**src/rtl/pipe_exe_div.sv**
```systemverilog
// Iterative restoring divider for MIPS DIV/DIVU in the EXE stage.
// One quotient bit per cycle; stalls the ID/EXE register until the result is ready.
module pipe_exe_div #(
  parameter int unsigned WIDTH = 32,
  parameter int unsigned CNT_W = 5
) (
  input  logic             clk,
  input  logic             rst,
  input  logic             start,
  input  logic             is_signed,
  input  logic [WIDTH-1:0] dividend,
  input  logic [WIDTH-1:0] divisor,
  output logic             stall,
  output logic             busy,
  output logic             done,
  output logic [WIDTH-1:0] quotient,
  output logic [WIDTH-1:0] remainder,
  output logic             div_zero
);

  typedef enum logic [1:0] {StIdle, StRun, StFix, StDone} state_e;

  state_e             r_state;
  state_e             w_state_next;
  logic [CNT_W-1:0]   r_cnt;
  logic [WIDTH-1:0]   r_rem;
  logic [WIDTH-1:0]   r_quo;
  logic [WIDTH-1:0]   r_dsr;
  logic [WIDTH-1:0]   r_raw;
  logic               r_q_neg;
  logic               r_r_neg;
  logic               r_dsr_zero;
  logic [WIDTH-1:0]   r_quotient;
  logic [WIDTH-1:0]   r_remainder;
  logic               r_div_zero;
  logic               r_busy;
  logic               r_done;

  logic               w_dvd_neg;
  logic               w_dsr_neg;
  logic [WIDTH-1:0]   w_dvd_mag;
  logic [WIDTH-1:0]   w_dsr_mag;
  logic [WIDTH:0]     w_shift;
  logic [WIDTH:0]     w_diff;
  logic               w_diff_neg;
  logic [WIDTH-1:0]   w_q_fix;
  logic [WIDTH-1:0]   w_r_fix;

  assign w_dvd_neg = is_signed & dividend[WIDTH-1];
  assign w_dsr_neg = is_signed & divisor[WIDTH-1];
  assign w_dvd_mag = w_dvd_neg ? -dividend : dividend;
  assign w_dsr_mag = w_dsr_neg ? -divisor : divisor;

  // Remainder stays below the divisor, so WIDTH+1 bits hold both the shifted value and the sign.
  assign w_shift    = {r_rem, r_quo[WIDTH-1]};
  assign w_diff     = w_shift - {1'b0, r_dsr};
  assign w_diff_neg = w_diff[WIDTH];

  assign w_q_fix = r_q_neg ? -r_quo : r_quo;
  assign w_r_fix = r_r_neg ? -r_rem : r_rem;

  always_comb begin
    w_state_next = r_state;
    stall        = 1'b0;
    unique case (r_state)
      StIdle: begin
        if (start) begin
          w_state_next = StRun;
          stall        = 1'b1;
        end
      end
      StRun: begin
        stall = 1'b1;
        if (&r_cnt) w_state_next = StFix;
      end
      StFix: begin
        stall        = 1'b1;
        w_state_next = StDone;
      end
      StDone: w_state_next = StIdle;
      default: w_state_next = StIdle;
    endcase
  end

  always_ff @(posedge clk) begin
    if (rst) begin
      r_state     <= StIdle;
      r_cnt       <= '0;
      r_rem       <= '0;
      r_quo       <= '0;
      r_dsr       <= '0;
      r_raw       <= '0;
      r_q_neg     <= 1'b0;
      r_r_neg     <= 1'b0;
      r_dsr_zero  <= 1'b0;
      r_quotient  <= '0;
      r_remainder <= '0;
      r_div_zero  <= 1'b0;
      r_busy      <= 1'b0;
      r_done      <= 1'b0;
    end else begin
      r_state <= w_state_next;
      r_busy  <= (w_state_next == StRun) || (w_state_next == StFix);
      r_done  <= (w_state_next == StDone);
      unique case (r_state)
        StIdle: begin
          if (start) begin
            r_cnt      <= '0;
            r_rem      <= '0;
            r_quo      <= w_dvd_mag;
            r_dsr      <= w_dsr_mag;
            r_raw      <= dividend;
            r_q_neg    <= w_dvd_neg ^ w_dsr_neg;
            r_r_neg    <= w_dvd_neg;
            r_dsr_zero <= (divisor == '0);
          end
        end
        StRun: begin
          r_cnt <= r_cnt + CNT_W'(1);
          r_quo <= {r_quo[WIDTH-2:0], ~w_diff_neg};
          r_rem <= w_diff_neg ? w_shift[WIDTH-1:0] : w_diff[WIDTH-1:0];
        end
        StFix: begin
          if (r_dsr_zero) begin
            r_quotient  <= '1;
            r_remainder <= r_raw;
            r_div_zero  <= 1'b1;
          end else begin
            r_quotient  <= w_q_fix;
            r_remainder <= w_r_fix;
            r_div_zero  <= 1'b0;
          end
        end
        StDone: ;
        default: ;
      endcase
    end
  end

  assign busy      = r_busy;
  assign done      = r_done;
  assign quotient  = r_quotient;
  assign remainder = r_remainder;
  assign div_zero  = r_div_zero;

endmodule

```
**config.mk**
```make
export PLATFORM = asap7
export DESIGN_NAME = pipe_exe_div
export DESIGN_NICKNAME = d
export VERILOG_FILES = /design/src/rtl/pipe_exe_div.sv
export SDC_FILE = /design/constraint.sdc
export NUM_CORES = 1
export LEC_CHECK = 0
export BUFFER_PORTS_ARGS = -buffer_cell BUFx4_ASAP7_75t_R
export CELL_PAD_IN_SITES_DETAIL_PLACEMENT = 0
export CELL_PAD_IN_SITES_GLOBAL_PLACEMENT = 1
export CORE_MARGIN = 1.2
export CORE_UTILIZATION = 48
export CORNER = WC
export CTS_CLUSTER_DIAMETER = 15
export CTS_CLUSTER_SIZE = 8
export DETAILED_ROUTE_END_ITERATION = 10
export GPL_ROUTABILITY_DRIVEN = 0
export PLACE_DENSITY_LB_ADDON = 0.1
export SLEW_MARGIN = 20
export SYNTH_ARGS = -nofsm -noshare
export SYNTH_HDL_FRONTEND = slang
export SYNTH_SLANG_ARGS = --single-unit
```
**constraint.sdc**
```tcl
# times in ps, capacitances in fF
create_clock -name clk -period 1180 [get_ports clk]
set_input_delay 295 -clock clk [delete_from_list [all_inputs] [get_ports clk]]
set_output_delay 295 -clock clk [all_outputs]
set_load 10 [all_outputs]
```
==> impl_summary.txt, run 1 <==
----------------------------------------------------
[Drt]
  Number of nets with antenna violations after routing ... 0
  Overall via count from detail_route ... 14280
  Number of violations reported at the end of detailed-routing iteration 0 ... 333
  Routed length per placed instance ... 2.493 um
  Drt first pass iters ... 4
  DRC Markers ... 0
  Routed WL ... 4.539 mm
  Mean number of vias per cell ... 7.839

[Final layout]
  Final core occ ... 52.01%
  Number of antenna repair diodes ... 0
  Area of combinational cells with multiple inputs ... 128.5 um2
  Layout Area Growth over Synthesis ... 6.204%
  Proportion of layout cells with a drive suffix above 1 ... 44.76%
  Non-filler cells in the finished layout ... 1821
  Number of fill cells ... 2265
  FF+latch area ... 59.82 um2
  Number of nets at the end of the flow ... 1716

[Logic synthesis]
  FFs w/ async S/R, synth ... 0%
  Number of synthesized register bits ... 205
  Post-synthesis net count ... 1726
  Most frequent cell after synthesis ... DFFHQNx1_ASAP7_75t_R
  Synth Area per Inst ... 0.1261 um2
  Area contributors post-synth ... DFFHQNx1_ASAP7_75t_R 29%, XNOR2x2_ASAP7_75t_R 12%, BUFx2_ASAP7_75t_R 6.8%
  Syn Inst Count ... 1657
  Synth cell types ... 36
  Synth top cells by count ... 205 x DFFHQNx1_ASAP7_75t_R, 195 x BUFx2_ASAP7_75t_R, 151 x XNOR2x2_ASAP7_75t_R
  Part of the Yosys area used for sequential elements ... 28.61%
  Cell accounting for the most synthesized area ... DFFHQNx1_ASAP7_75t_R
  Total standard cell area after synthesis ... 208.9 um2
  Number of warning messages in the yosys log ... 1
  Most common flop cell mapped by yosys ... DFFHQNx1_ASAP7_75t_R
  Area share of the leading cell type in the synthesized netlist ... 28.61%

[Floorplan]
  Initial Utilization ... 48.97%
  Die extent in y ... 23.26 um
  Width of the die ... 23.26 um
  I/O pin cnt ... 136
  Die Outline Area ... 541.1 um2
  Total core area ... 426.6 um2
  Number of cell rows ... 76

[CTS]
  Maximum buffer depth of the clock tree ... 3
  Clk sink count ... 205
  Number of levels in the clock H-tree ... 1
  Post-CTS sizing ... 0
  Clock latency of the later-clocked register in the worst-skew pair ... 150 ps
  Clock transition at the register clock pins on the worst setup and hold paths after CTS ... 23 ps
  TritonCTS clock tree ... done
  Root Buffer Master ... BUFx4_ASAP7_75t_R
  Number of hold-repair buffers added at the cts stage ... 0
  Number of clock buffers inserted by TritonCTS ... 29
  Count of buffers added by post-CTS timing repair for setup ... 0

[Global routing]
  M2 Usage GRT ... 24.70%
  Global-route wire length before repair ... 6.898 mm
  GR Util All Layers ... 9.834%
  Vias in the first global route ... 12860
  M3 Usage GRT ... 19.49%
  Maximum number of pins on one net before global-route repair ... 81
  Most used routing layer ... M2
  GRT overflow ... 0
  GR Layer Usage M4 ... 1.837%

[Setup path]
  Worst setup path class ... reg2reg
  Required time of the worst setup path ... 1305 ps
  Crit. End Element ... register
  Critical Path Fanout Max ... 30
  Arrival time at the worst endpoint ... 1013 ps
  Startpoint type of the worst setup path ... register

[Run]
  Reported max-cap violation count ... 0

[Min path]
  HP Class ... reg2reg

[STA]
  Slew @ Worst Pin ... 228.9 ps
  Max-slew headroom ... 28.46%
  Final Max Slew Viols ... 0
  Hold Fails Final Rpt ... 0
  Final worst path period share ... 75.25%
  Shortest clock period the worst path allows after layout ... 887.9 ps
  Final setup vio count ... 0
  Maximum achievable frequency ... 1126 MHz
  Unrepaired setup endpoints after global routing ... false
  Sum of negative setup slack ... 0 ps
  Clock Skew ... 12.77 ps

[Placed design]
  Number of buffers inserted by port buffering ... 135
  Cell Count Post-Placement ... 1764
  Dpl hpwl ... 3.407 mm

[Pwr]
  Cell area power density ... 1954 nW/um2
  Leakage Power ... 3025 nW
  Worst-case vdd ir drop ... 0.0009704 V

[Run status]
  Run status ... finished clean

----------------------------------------------------
registers in the layout, summed over array words and instances (netlist names):
| name | cells |
|---|---|
| done | 1 |
| r_dsr_zero | 1 |
| r_rem | 32 |
| r_q_neg | 1 |
| quotient | 32 |
| busy | 1 |
| r_raw | 32 |
| r_r_neg | 1 |
| div_zero | 1 |
| r_quo | 32 |
| remainder | 32 |
| r_cnt | 5 |
| r_state | 2 |
| r_dsr | 32 |
worst paths after layout:
kind,from,end,slack [ps],cells past startpoint
worst min-delay path,remainder[12]$_SDFFE_PP0P_,remainder[12]$_SDFFE_PP0P_,86,1
worst min register to register,remainder[12]$_SDFFE_PP0P_,remainder[12]$_SDFFE_PP0P_,86,1
worst max-delay path,r_rem[0]$_SDFFE_PP0P_,r_rem[8]$_SDFFE_PP0P_,292,12
worst max register to register,r_rem[0]$_SDFFE_PP0P_,r_rem[8]$_SDFFE_PP0P_,292,12
power by group:
| part | switching, W | internal (W) |
|---|---|---|
| clock | 0.0000591 | 0.0000792 |
| combinational | 0.0000489 | 0.0000608 |
| sequential | 0.0000105 | 0.000172 |
critical path, cell delays in order, from the launching register on:
cell                  delay, ps
DFFHQNx1_ASAP7_75t_R        120
INVx1_ASAP7_75t_R            51
FAx1_ASAP7_75t_R             56
INVx1_ASAP7_75t_R            33
OA211x2_ASAP7_75t_R          67
OA31x2_ASAP7_75t_R           40
OR2x2_ASAP7_75t_R            46
AO221x1_ASAP7_75t_R          64
AO211x2_ASAP7_75t_R          45
XNOR2x2_ASAP7_75t_R         126
BUFx2_ASAP7_75t_R           125
AO21x1_ASAP7_75t_R           45
AO32x1_ASAP7_75t_R           35
per-layer routing:
| metal | wire length [um] | vias up |
|---|---|---|
| M5 | 111 | 0 |
| M1 | - | 5668 |
| M2 | 2002 | 7982 |
| M3 | 2135 | 524 |
| M7 | 0 | - |
| M4 | 289 | 101 |
| M6 | 0 | 0 |
stage by stage:
stage | total power [W] | hold WS [ps] | worst slack, ps | area, um2
floorplan | 0.0002873 | 82.47 | 220.3 | 208.9
global placement | 0.0002989 | 85.82 | 150.4 | 214.3
detailed placement | 0.0002995 | 85.55 | 150.8 | 214.3
CTS | 0.0004347 | 87.04 | 287.6 | 221.0
global route | 0.0004476 | 89.21 | 260.1 | 221.9
finish | 0.0004335 | 85.98 | 292.1 | 221.9
cells in the final DEF, fill, tap and decap left out, types with 17 or more instances in the layout:
cell and n:
OR3x1_ASAP7_75t_R 48, AO221x1_ASAP7_75t_R 31, BUFx8_ASAP7_75t_R 26, OAI21x1_ASAP7_75t_R 17, AND2x2_ASAP7_75t_R 98, AND3x1_ASAP7_75t_R 48, XNOR2x2_ASAP7_75t_R 151, NOR2x1_ASAP7_75t_R 60
BUFx4_ASAP7_75t_R 137, XOR2x2_ASAP7_75t_R 29, BUFx2_ASAP7_75t_R 34, NAND2x1_ASAP7_75t_R 120, AOI211x1_ASAP7_75t_R 27, OA222x2_ASAP7_75t_R 29, INVx1_ASAP7_75t_R 146, OA211x2_ASAP7_75t_R 109
DFFHQNx1_ASAP7_75t_R 203, AO32x1_ASAP7_75t_R 29, OA21x2_ASAP7_75t_R 50, OR2x2_ASAP7_75t_R 42, AO21x1_ASAP7_75t_R 105
kinds of logic after synthesis:
group	after synthesis	synth area share, %
AO/OA/AOI/OAI	444	26.03
XOR/XNOR	180	13.82
adder cells (fa/ha/maj)	17	1.103
buffers and inverters	342	9.882
flip-flops	205	28.61
AND/OR/NAND/NOR	469	20.55
cell type report:
class | count | share of cell area, %
multi-input cells | 1110 | 57.91
inverters | 147 | 2.911
well taps | 152 | 1.998
repair buffers | 154 | 7.182
clock buffers | 53 | 3.036
flip-flops and latches | 205 | 26.96
Power figures use the tool's default switching activity.
==> run 2: changes to the inputs <==
clock period = 890 ps   (was 1180 ps; I/O delays follow)
==> run 2 against run 1 <==
Against the previous run:
- power is 33% higher
- register-to-register slack worse by 200 ps
- critical path depth is 1 higher
- core utilization is 0.058 points higher
- final cell count is 0.55% higher
- sequential share of layout area hardly changed
- hold slack worse by 0.41 ps
- first-iteration DRC count is 8.1% higher
- clock power is 34% higher
- critical path type unchanged
- critical endpoint is now r_rem[13]$_SDFFE_PP0P_
==> impl_summary.txt, run 2 (synthesis results as in run 1) <==
----------------------------------------------------
[Run status]
  Run status ... finished clean (unchanged)

[Final layout]
  Area of combinational cells with multiple inputs ... 128.5 um2 (unchanged)
  FF+latch area ... 59.82 um2 (unchanged)
  Proportion of layout cells with a drive suffix above 1 ... 45.09% (was 44.76%)
  Number of fill cells ... 2316 (was 2265)
  Summed area of non-filler cells in the final layout ... 222.1 um2 (was 221.9 um2)
  Leading cell type in the layout, fill and taps excluded ... DFFHQNx1_ASAP7_75t_R (unchanged)
  Layout Area Growth over Synthesis ... 6.323% (was 6.204%)
  Most used cells in the layout excluding fill and tap cells ... 203 x DFFHQNx1_ASAP7_75t_R, 151 x XNOR2x2_ASAP7_75t_R, 146 x INVx1_ASAP7_75t_R (unchanged)
  Number of antenna repair diodes ... 0 (unchanged)
  Number of nets at the end of the flow ... 1725 (was 1716)

[STA]
  Maximum achievable frequency ... 1260 MHz (was 1126 MHz)
  Final worst path period share ... 89.15% (was 75.25%)
  Final setup vio count ... 0 (unchanged)
  Worst Hold Margin ... 85.57 ps (was 85.98 ps)
  Shortest clock period the worst path allows after layout ... 793.4 ps (was 887.9 ps)
  Min setup slack post-route ... 96.58 ps (was 292.1 ps)
  Max-slew headroom ... 26.21% (was 28.46%)
  Clock Skew ... 12.51 ps (was 12.77 ps)
  Final Max Slew Viols ... 0 (unchanged)
  Sum of negative setup slack ... 0 ps (unchanged)
  Slew @ Worst Pin ... 236.1 ps (was 228.9 ps)
  Hold Fails Final Rpt ... 0 (unchanged)
  Unrepaired setup endpoints after global routing ... false (unchanged)

[Floorplan]
  Width of the die ... 23.26 um (unchanged)
  Initial Utilization ... 48.97% (unchanged)
  Total core area ... 426.6 um2 (unchanged)
  Number of cell rows ... 76 (unchanged)
  I/O pin cnt ... 136 (unchanged)
  Die extent in y ... 23.26 um (unchanged)
  Die Outline Area ... 541.1 um2 (unchanged)

[Setup path]
  R2R Setup Slk ... 97 ps (was 292 ps)
  R2R Path Start ... r_dsr[0]$_SDFFE_PP0P_ (was r_rem[0]$_SDFFE_PP0P_)
  Worst setup path class ... reg2reg (unchanged)
  Arrival time at the worst endpoint ... 924 ps (was 1013 ps)
  Worst-path cell with the longest stage delay ... BUFx3_ASAP7_75t_R (was XNOR2x2_ASAP7_75t_R)
  Capture point of the worst reg-to-reg path ... r_rem[13]$_SDFFE_PP0P_ (was r_rem[8]$_SDFFE_PP0P_)
  Critical Path Fanout Max ... 26 (was 30)
  Crit. End Element ... register (unchanged)
  Cell-by-cell trace of the critical path ... INVx1, NAND2x1, FAx1, INVx1, OA211x2, OA31x2, OR2x2, AO221x1, AO211x2, XNOR2x2, BUFx3, AND5x1, OR3x1 (was INVx1, FAx1, INVx1, OA211x2, OA31x2, OR2x2, AO221x1, AO211x2, XNOR2x2, BUFx2, AO21x1, AO32x1)
  Critical path buffer and inverter count ... 3 (unchanged)
  Maximum cell stage delay along the critical path ... 96 ps (was 126 ps)
  Worst r2r path cells ... 13 (was 12)
  Crit-path most repeated cell ... INVx1_ASAP7_75t_R (unchanged)
  Startpoint type of the worst setup path ... register (unchanged)
  Required time of the worst setup path ... 1021 ps (was 1305 ps)
  CP delay by family, top ... compound AO/OA/AOI/OAI gates (unchanged)

[CTS]
  Clock transition at the register clock pins on the worst setup and hold paths after CTS ... 22 ps (was 23 ps)
  Count of buffers added by post-CTS timing repair for setup ... 0 (unchanged)
  Maximum buffer depth of the clock tree ... 3 (unchanged)
  Root Buffer Master ... BUFx4_ASAP7_75t_R (unchanged)
  Clock latency of the later-clocked register in the worst-skew pair ... 152 ps (was 150 ps)
  TritonCTS clock tree ... done (unchanged)
  Number of levels in the clock H-tree ... 1 (unchanged)
  Number of clock buffers inserted by TritonCTS ... 29 (unchanged)
  Post-CTS sizing ... 0 (unchanged)
  Number of hold-repair buffers added at the cts stage ... 0 (unchanged)
  Clk sink count ... 205 (unchanged)

[Drt]
  M2 routed wirelength after detailed routing ... 2.001 mm (was 2.002 mm)
  Max Used Layer ... M5 (unchanged)
  Routed length per placed instance ... 2.511 um (was 2.493 um)
  Overall via count from detail_route ... 14460 (was 14280)
  Mean number of vias per cell ... 7.899 (was 7.839)
  Routed length on M3 ... 2.152 mm (was 2.135 mm)
  Number of nets with antenna violations after routing ... 0 (unchanged)
  Routed length on M4 ... 318 um (was 289 um)
  DRC Markers ... 0 (unchanged)
  Routed WL ... 4.597 mm (was 4.539 mm)
  Number of violations reported at the end of detailed-routing iteration 0 ... 360 (was 333)
  Drt first pass iters ... 4 (unchanged)

[Min path]
  HP Class ... reg2reg (unchanged)
  Hold-critical path depth ... 1 (unchanged)
  Sink of the worst hold path ... remainder[6]$_SDFFE_PP0P_ (was remainder[12]$_SDFFE_PP0P_)
  Launch instance of the worst min-delay path ... remainder[6]$_SDFFE_PP0P_ (was remainder[12]$_SDFFE_PP0P_)

[Run]
  Reported max-cap violation count ... 0 (unchanged)

[Placed design]
  Setup WS pre-CTS ... 14.78 ps (was 150.8 ps)
  Area after detailed placement ... 215.3 um2 (was 214.3 um2)
  Dpl hpwl ... 3.485 mm (was 3.407 mm)
  Number of buffers inserted by port buffering ... 135 (unchanged)

[Global routing]
  Global-route wire length before repair ... 6.992 mm (was 6.898 mm)
  GRT overflow ... 0 (unchanged)
  GR Util All Layers ... 9.968% (was 9.834%)
  Maximum number of pins on one net before global-route repair ... 71 (was 81)
  Vias in the first global route ... 12900 (was 12860)

[Pwr]
  Worst-case vdd ir drop ... 0.001164 V (was 0.0009704 V)
  Leakage Power ... 3027 nW (was 3025 nW)
  Overall Power ... 0.0005750 W (was 0.0004335 W)
  Cell area power density ... 2589 nW/um2 (was 1954 nW/um2)

----------------------------------------------------
run 2: cell types whose count changed in the layout (fill, tap and decap cells not counted), sizes merged:
cell,delta
BUF,+9
INV,+1
run 2: worst max path at each step:
stage | from | to | slack [ps] | cells after the start
after detailed placement | divisor[3] | r_dsr[27]$_SDFFE_PP0P_ | 15 | 11
after global placement | divisor[3] | r_dsr[27]$_SDFFE_PP0P_ | 15 | 11
after global routing | r_dsr[0]$_SDFFE_PP0P_ | r_rem[13]$_SDFFE_PP0P_ | 69 | 13
final | r_dsr[0]$_SDFFE_PP0P_ | r_rem[13]$_SDFFE_PP0P_ | 97 | 13
after floorplan | divisor[4] | r_dsr[31]$_SDFFE_PP0P_ | 3 | 10
after CTS | r_dsr[0]$_SDFFE_PP0P_ | r_rem[13]$_SDFFE_PP0P_ | 91 | 13
run 2: worst register-to-register path: cells and delay by family (launching register included):
kind,cells,stage delay [ps]
AO/OA/AOI/OAI,4,217
adder cells (fa/ha/maj),1,49
buffers and inverters,3,163
XOR/XNOR,1,79
flip-flops,1,92
AND/OR/NAND/NOR,4,175
run 2: area by class of cell:
type                    count  area share, %
clock inverters             1        0.03282
flip-flops and latches    205          26.93
inverters                 147          2.908
well taps                 152          1.995
repair buffers            163          7.253
multi-input cells        1110          57.85
clock buffers              53          3.032
run 2: power breakdown:
group,leakage (nW),total (W),switching (W),internal [W]
combinational,2370,0.000148,0.0000653,0.0000801
clock,118,0.000185,0.0000793,0.000106
sequential,541,0.000242,0.0000136,0.000228
run 2: per-layer routing:
| metal | track usage, % | vias to the layer above |
|---|---|---|
| M7 | 0 | - |
| M6 | 0 | 0 |
| M5 | 1.857 | 0 |
| M4 | 1.987 | 121 |
| M3 | 19.50 | 621 |
| M2 | 25.11 | 8034 |
| M1 | - | 5687 |
run 2: metrics by stage:
step / cells / utilization, %
after floorplan: 1657 / -
after global placement: 1777 / 50.47
after detailed placement: 1777 / 50.47
after CTS: 1831 / 52.07
after global routing: 1831 / 52.07
final: 1831 / 52.07
